===== src/rtl/keypad_scanner_if.sv =====
// Keypad scanner signal bundle: matrix drive/sense towards the keypad and the
// keystrobe/keycode/key_held stream towards the calculator key decoder.
interface keypad_scanner_if;
  logic [3:0] col_n;      // keypad columns, active-low, asynchronous
  logic [3:0] row_n;      // row drive, active-low, one row low at a time
  logic       keystrobe;  // one-cycle pulse per accepted press
  logic [3:0] keycode;    // code of the last accepted key
  logic       key_held;   // high from accepted press to accepted release

  // Scanner side.
  modport master (
    input  col_n,
    output row_n,
    output keystrobe,
    output keycode,
    output key_held
  );

  // Keypad / decoder side.
  modport slave (
    output col_n,
    input  row_n,
    input  keystrobe,
    input  keycode,
    input  key_held
  );
endinterface


===== src/rtl/keypad_scanner.sv =====
// 4x4 matrix keypad scanner. Drives one row low at a time, samples the
// synchronised columns at the end of each row period, classifies every full
// frame as NONE / ONE(idx) / MULTI and debounces press and release over
// DEBOUNCE_SCANS frames. An accepted press gives a single keystrobe with the
// calculator keycode; key_held tracks the press until its debounced release.
module keypad_scanner #(
  parameter int unsigned SCAN_DIV       = 1000,  // cycles per row, >= 4
  parameter int unsigned DEBOUNCE_SCANS = 4      // frames to accept, >= 1
) (
  input  logic             clk,
  input  logic             reset,
  keypad_scanner_if.master io_kp
);

  localparam int unsigned DivW = $clog2(SCAN_DIV);
  localparam int unsigned CntW = $clog2(DEBOUNCE_SCANS + 1);
  localparam logic [DivW-1:0] DivLast = DivW'(SCAN_DIV - 1);
  localparam logic [CntW-1:0] DebN    = CntW'(DEBOUNCE_SCANS);

  typedef enum logic [1:0] {
    StIdle,
    StDebounce,
    StHeld
  } state_t;

  // Matrix position (4*row + col) to calculator keycode.
  function automatic logic [3:0] key_map(input logic [3:0] idx);
    logic [3:0] code;
    case (idx)
      4'd0:    code = 4'd1;
      4'd1:    code = 4'd2;
      4'd2:    code = 4'd3;
      4'd3:    code = 4'd15;
      4'd4:    code = 4'd4;
      4'd5:    code = 4'd5;
      4'd6:    code = 4'd6;
      4'd7:    code = 4'd14;
      4'd8:    code = 4'd7;
      4'd9:    code = 4'd8;
      4'd10:   code = 4'd9;
      4'd11:   code = 4'd13;
      4'd12:   code = 4'd10;
      4'd13:   code = 4'd0;
      4'd14:   code = 4'd11;
      default: code = 4'd12;
    endcase
    return code;
  endfunction

  // Column synchroniser.
  logic [3:0]      r_col_s1;
  logic [3:0]      r_col_s2;

  // Row scanner.
  logic [DivW-1:0] r_div;
  logic [1:0]      r_row;
  logic [3:0]      r_row_n;

  // Per-frame accumulators.
  logic [1:0]      r_acc_cnt;
  logic [3:0]      r_acc_idx;

  // Debounce FSM and registered outputs.
  state_t          r_state;
  logic [3:0]      r_cand;
  logic [CntW-1:0] r_cnt;
  logic [CntW-1:0] r_rcnt;
  logic            r_keystrobe;
  logic [3:0]      r_keycode;
  logic            r_key_held;

  logic            w_row_last;
  logic            w_frame_end;
  logic [3:0]      w_pressed;
  logic [1:0]      w_row_cnt;
  logic [1:0]      w_row_col;
  logic [2:0]      w_sum;
  logic [1:0]      w_frame_cnt;
  logic [3:0]      w_frame_idx;
  logic            w_one;
  logic            w_none;

  assign w_row_last  = (r_div == DivLast);
  assign w_frame_end = w_row_last && (r_row == 2'd3);
  assign w_pressed   = ~r_col_s2;

  // Pressed-key count (saturating at 2) and highest pressed column of the current row.
  always_comb begin
    w_row_cnt = 2'd0;
    w_row_col = 2'd0;
    for (int c = 0; c < 4; c++) begin
      if (w_pressed[c]) begin
        w_row_col = 2'(c);
        if (w_row_cnt != 2'd2) begin
          w_row_cnt = w_row_cnt + 2'd1;
        end
      end
    end
  end

  // Running frame totals including the row being sampled this cycle.
  always_comb begin
    w_sum       = {1'b0, r_acc_cnt} + {1'b0, w_row_cnt};
    w_frame_cnt = (w_sum >= 3'd2) ? 2'd2 : w_sum[1:0];
    // Later rows/columns win, so this is the last pressed key in scan order.
    w_frame_idx = (w_row_cnt != 2'd0) ? {r_row, w_row_col} : r_acc_idx;
    w_one       = (w_frame_cnt == 2'd1);
    w_none      = (w_frame_cnt == 2'd0);
  end

  // Two-flop synchroniser for the asynchronous column inputs.
  always_ff @(posedge clk) begin
    if (reset) begin
      r_col_s1 <= 4'b1111;
      r_col_s2 <= 4'b1111;
    end else begin
      r_col_s1 <= io_kp.col_n;
      r_col_s2 <= r_col_s1;
    end
  end

  // Free-running row scan: each row low for SCAN_DIV cycles, order 0,1,2,3.
  always_ff @(posedge clk) begin
    if (reset) begin
      r_div   <= '0;
      r_row   <= 2'd0;
      r_row_n <= 4'b1110;
    end else if (w_row_last) begin
      r_div   <= '0;
      r_row   <= r_row + 2'd1;
      r_row_n <= {r_row_n[2:0], r_row_n[3]};
    end else begin
      r_div   <= r_div + DivW'(1);
    end
  end

  // Accumulate row samples over a frame; cleared once the frame is evaluated.
  always_ff @(posedge clk) begin
    if (reset) begin
      r_acc_cnt <= 2'd0;
      r_acc_idx <= 4'd0;
    end else if (w_frame_end) begin
      r_acc_cnt <= 2'd0;
      r_acc_idx <= 4'd0;
    end else if (w_row_last) begin
      r_acc_cnt <= w_frame_cnt;
      r_acc_idx <= w_frame_idx;
    end
  end

  // Press/release debounce FSM; advances only on frame-end cycles.
  always_ff @(posedge clk) begin
    if (reset) begin
      r_state     <= StIdle;
      r_cand      <= 4'd0;
      r_cnt       <= '0;
      r_rcnt      <= '0;
      r_keystrobe <= 1'b0;
      r_keycode   <= 4'd0;
      r_key_held  <= 1'b0;
    end else begin
      r_keystrobe <= 1'b0;
      if (w_frame_end) begin
        case (r_state)
          StIdle: begin
            if (w_one) begin
              r_cand <= w_frame_idx;
              r_cnt  <= CntW'(1);
              if (DEBOUNCE_SCANS == 1) begin
                r_keystrobe <= 1'b1;
                r_keycode   <= key_map(w_frame_idx);
                r_key_held  <= 1'b1;
                r_rcnt      <= '0;
                r_state     <= StHeld;
              end else begin
                r_state <= StDebounce;
              end
            end
          end
          StDebounce: begin
            if (w_one && (w_frame_idx == r_cand)) begin
              r_cnt <= r_cnt + CntW'(1);
              if ((r_cnt + CntW'(1)) == DebN) begin
                r_keystrobe <= 1'b1;
                r_keycode   <= key_map(r_cand);
                r_key_held  <= 1'b1;
                r_rcnt      <= '0;
                r_state     <= StHeld;
              end
            end else begin
              // Empty, multi-key or a different key restarts the press search.
              r_state <= StIdle;
            end
          end
          StHeld: begin
            if (w_none) begin
              if ((r_rcnt + CntW'(1)) == DebN) begin
                r_rcnt     <= '0;
                r_key_held <= 1'b0;
                r_state    <= StIdle;
              end else begin
                r_rcnt <= r_rcnt + CntW'(1);
              end
            end else begin
              // Any key activity while held restarts release debounce.
              r_rcnt <= '0;
            end
          end
          default: r_state <= StIdle;
        endcase
      end
    end
  end

  assign io_kp.row_n     = r_row_n;
  assign io_kp.keystrobe = r_keystrobe;
  assign io_kp.keycode   = r_keycode;
  assign io_kp.key_held  = r_key_held;

endmodule


===== src/flat_wrapper.sv =====
// flat-port wrapper written by rule: the top's interface ports become plain ports
module keypad_scanner_flat 
#(
  parameter int unsigned SCAN_DIV       = 1000,                         
  parameter int unsigned DEBOUNCE_SCANS = 4                               
)
  (clk, reset, io_kp_col_n, io_kp_row_n, io_kp_keystrobe, io_kp_keycode, io_kp_key_held);
  keypad_scanner_if io_kp_i ();
  input  logic clk;
  input  logic reset;
  input wire logic [$bits(io_kp_i.col_n)-1:0] io_kp_col_n;
  output wire logic [$bits(io_kp_i.row_n)-1:0] io_kp_row_n;
  output wire logic [$bits(io_kp_i.keystrobe)-1:0] io_kp_keystrobe;
  output wire logic [$bits(io_kp_i.keycode)-1:0] io_kp_keycode;
  output wire logic [$bits(io_kp_i.key_held)-1:0] io_kp_key_held;
  assign io_kp_i.col_n = io_kp_col_n;
  assign io_kp_row_n = io_kp_i.row_n;
  assign io_kp_keystrobe = io_kp_i.keystrobe;
  assign io_kp_keycode = io_kp_i.keycode;
  assign io_kp_key_held = io_kp_i.key_held;
  keypad_scanner #(.SCAN_DIV(SCAN_DIV), .DEBOUNCE_SCANS(DEBOUNCE_SCANS)) u_core (.clk(clk), .reset(reset), .io_kp(io_kp_i));
endmodule

===== config.mk =====
export PLATFORM = ihp-sg13g2
export DESIGN_NAME = keypad_scanner_flat
export DESIGN_NICKNAME = d
export VERILOG_FILES = /design/src/rtl/keypad_scanner_if.sv /design/src/rtl/keypad_scanner.sv /design/src/flat_wrapper.sv
export SDC_FILE = /design/constraint.sdc
export NUM_CORES = 1
export LEC_CHECK = 0
export ABC_CLOCK_PERIOD_IN_PS = 2150
export BUFFER_PORTS_ARGS = -buffer_cell sg13g2_buf_2
export CORE_MARGIN = 17
export CORE_UTILIZATION = 54
export DETAILED_ROUTE_END_ITERATION = 8
export PLACE_DENSITY = 0.72
export REMOVE_ABC_BUFFERS = 1
export SLEW_MARGIN = 15
export SYNTH_ARGS = -nofsm -noshare
export SYNTH_HDL_FRONTEND = slang
export SYNTH_SLANG_ARGS = --single-unit

===== constraint.sdc =====
create_clock -name clk -period 2.15 [get_ports clk]
set_clock_uncertainty 0.2 [all_clocks]
set_input_delay 0.43 -clock clk [delete_from_list [all_inputs] [get_ports clk]]
set_output_delay 0.43 -clock clk [all_outputs]
set_load 0.005 [all_outputs]

==> qor.txt <==
status: finished, final reports clean
Req. time, crit path: 2.07 ns
Synth warnings: 1
DIE HEIGHT: 128.0 um
NetSw: 0.0002290 W
top cells by area, synth: dfrbpq_1 (49%), nand3_1 (4.2%), nor2_1 (3.8%)
R2R Setup Slk: 0.40 ns
Critical Path End Type: flip-flop
biggest area consumer among synthesized cells: dfrbpq_1
Metal2 WL: 3.799 mm
drt total wl: 7.165 mm
CTS tree: built
Metal4 WL post-DR: 394 um
PwrDens: 300.3 nW/um^2
share of the synthesized area in the top cell type: 0.4924
overall global routing resource usage: 0.06577
Internal: 0.001370 W
initial core utilization: 0.5624
maximum vdd drop: 3.871 mV
Setup crit start: u_core.r_div[0]
Hold Path End: u_core.r_col_s2[3]
initial DRC count: 135
Worst EP arrival: 1.67 ns
Min-Delay Startpoint: u_core.r_col_s1[3]
final slew viol count: 0
Die ar.: 16390 sq um
CTS Buffer Depth: 2
crit path kind: reg2reg
setup TNS: 0 ns
TritonRoute pass-1 iters: 5
worst-path maximum fanout: 7
Top FF cell, synth: dfrbpq_1
Syn Inst Count: 290
clk root buf: buf_4
# port buffers: 15
number of sinks on the clock net: 48
setup bufs post-CTS: 0
max-fanout violation count: 0
Reg-to-Reg Start: u_core.r_div[0]
clock buffer count from CTS: 9
synthesized area: 4776 sq um
CTS Hold Bufs: 0
vias per inst: 5.821
Combinational Power Share: 0.038
DR WL Metal3: 2.972 mm
grt total ovfl: 0
Fmax: 570.3 MHz
Slew HR: 0.8293
clock network power share: 0.210
Tmin final: 1.754 ns
DRC viols: 0
Slew @ Worst Pin: 0.4279 ns
DR WL/cell: 19.68 um
largest net degree at the start of global routing: 9
Flop pwr share: 0.751
Sw Ratio: 0.1432
RSZ-0062 raised after global routing: false
nets: 372
Min-Delay Path Class: reg2reg
max-cap violations: 0
die width: 128.0 um
H-tree lvl count: 3
capture point of the worst reg-to-reg path: u_core.io_kp.keycode[0]
# Taps: 0
hold path cells: 1
Area Overhead vs Synth: 11.55%
Final period util: 0.8156
Final setup viols: 0
critical-path cell list: nand4_1 -> or4_1 -> nor2_1 -> and4_1 -> mux2_1
final antenna diode count: 0
number of global-route vias before repair: 2137
I/O pins: 16
Final Hold Viols: 0
initial antenna violation count: 0
Final ANT Viol Nets: 0
first-pass GRT wire length: 12.10 mm
clock-pin slew on the worst setup and hold paths: 0.05 ns
Cell variety after synth: 34
routed vias: 2119
RD Place Congestion: 0.4669
Worst R2R Path Depth: 5
slowest CP cell: or4_1
Clock Latency Late Sink: 0.23 ns
Startpoint Class: flip-flop
Leak Pwr: 215.6 nW
largest stage delay on the critical path: 0.32 ns
area of the core: 8491 sq um
Syn Area/Cell: 16.47 sq um
# rows: 24
sequential cell area fraction in the yosys report: 0.4924
Resized Gates After CTS: 0
HPWL after DPL: 5.510 mm
post-layout total power: 0.001599 W
post-synthesis sequential element count: 48
share of layout cells above drive strength 1: 0.08791
-- routing by layer --
metal | part of all wire | vias up | track usage
Metal1 | - | 1147 | -
Metal2 | 0.53 | 916 | 0.1777
Metal3 | 0.41 | 56 | 0.09528
Metal4 | 0.055 | 0 | 0
Metal5 | 0 | - | 0
-- worst max-delay path by stage --
stage	endpoint	depth (start not counted)	slack, ns
3_5_place_dp	u_core.io_kp.keycode[0]	6	0.42
6_report	u_core.io_kp.keycode[0]	5	0.40
2_1_floorplan	u_core.r_acc_cnt[1]	6	0.42
4_1_cts	u_core.io_kp.keycode[0]	6	0.40
3_3_place_gp	u_core.io_kp.keycode[1]	6	0.45
5_1_grt	u_core.io_kp.keycode[1]	6	0.24
-- flip-flops by register name, indices dropped and copies added (netlist names) --
name,cells
u_core.r_div,10
u_core.io_kp.keycode,4
u_core.io_kp.row_n,4
u_core.r_acc_idx,4
u_core.r_cand,4
u_core.r_col_s1,4
u_core.r_col_s2,4
u_core.r_cnt,3
u_core.r_rcnt,3
u_core.r_acc_cnt,2
u_core.r_row,2
u_core.r_state,2
u_core.io_kp.key_held,1
u_core.io_kp.keystrobe,1
-- logic make-up (layout without fill, tap and decap cells) --
| logic type | after synthesis | in the layout | synth area share |
|---|---|---|---|
| simple gates | 147 | 147 | 0.2842 |
| buf+inv | 27 | 54 | 0.05205 |
| other cells | 1 | 48 | 0.001520 |
| flops | 48 | 48 | 0.4924 |
| xor+xnor | 16 | 16 | 0.04863 |
| mux | 9 | 9 | 0.03495 |
| compound gates | 42 | 42 | 0.08623 |
-- area by class of cell --
class / count / area [sq um]
tie: 48 / 348.4
fill: 461 / 3164
timing repair buffer: 31 / 252.2
inverter: 14 / 76.20
sequential: 48 / 2351
multi-input combinational: 214 / 2168
clock buffer: 9 / 130.6
-- placed cells by master (no fill, tap or decap) --
master | netlist | layout
or3_1 | 1 | 1
nand2b_1 | 15 | 15
or4_2 | 1 | 1
a22oi_1 | 2 | 2
nand4_1 | 3 | 3
tiehi | 1 | 48
nor2b_1 | 9 | 9
buf_1 | 6 | 16
and3_1 | 3 | 3
nand2b_2 | 1 | 1
or2_1 | 10 | 10
mux2_2 | 2 | 2
nor3_1 | 16 | 16
and3_2 | 1 | 1
o21ai_1 | 17 | 17
nand3b_1 | 2 | 2
nand3_1 | 22 | 22
xnor2_1 | 11 | 11
nor2_1 | 25 | 25
buf_4 | 4 | 9
and2_1 | 2 | 2
a21oi_1 | 18 | 18
inv_1 | 14 | 14
xor2_1 | 5 | 5
nand2_2 | 1 | 1
and4_1 | 2 | 2
a221oi_1 | 5 | 5
nand2_1 | 22 | 22
mux2_1 | 7 | 7
or4_1 | 3 | 3
nor4_2 | 2 | 2
dfrbpq_1 | 48 | 48
nor4_1 | 6 | 6
buf_2 | 0 | 15
-- critical path, delay by kind of cell, from the launching register on --
family           cells  cell delay [ns]
DFF                  1             0.24
muxes                1             0.20
and+or+nand+nor      4             1.01
-- stage by stage --
step | hold WS, ns | std cells | util | cell area (sq um) | setup WS [ns]
finish | 0.08032 | 364 | 0.6274 | 5327 | 0.3965
CTS | 0.08201 | 364 | 0.6274 | 5327 | 0.3962
detailed placement | 0.07128 | 355 | 0.6120 | 5196 | 0.4156
floorplan | 0.06643 | 324 | - | 4944 | 0.4199
global placement | 0.06946 | 355 | 0.6120 | 5196 | 0.4538
global route | 0.09500 | 364 | 0.6274 | 5327 | 0.2367
-- power by group through the flow --
stage	clock network, W	logic, W	registers (W)
after floorplan	0	0.0000395	0.00122
after global routing	0.000382	0.0000712	0.00120
after CTS	0.000350	0.0000610	0.00120
after global placement	0	0.0000603	0.00122
final	0.000337	0.0000615	0.00120
after detailed placement	0	0.0000606	0.00122
-- Yosys cell counts, types with 3 or more instances --
master    number
xor2_1         5
nor3_1        16
xnor2_1       11
buf_4          4
o21ai_1       17
dfrbpq_1      48
mux2_1         7
nand2b_1      15
a221oi_1       5
inv_1         14
buf_1          6
buf_8          3
nor4_1         6
nand4_1        3
nor2b_1        9
nor2_1        25
or2_1         10
nand3_1       22
nand2_1       22
or4_1          3
and3_1         3
a21oi_1       18
Power figures use the tool's default switching activity.
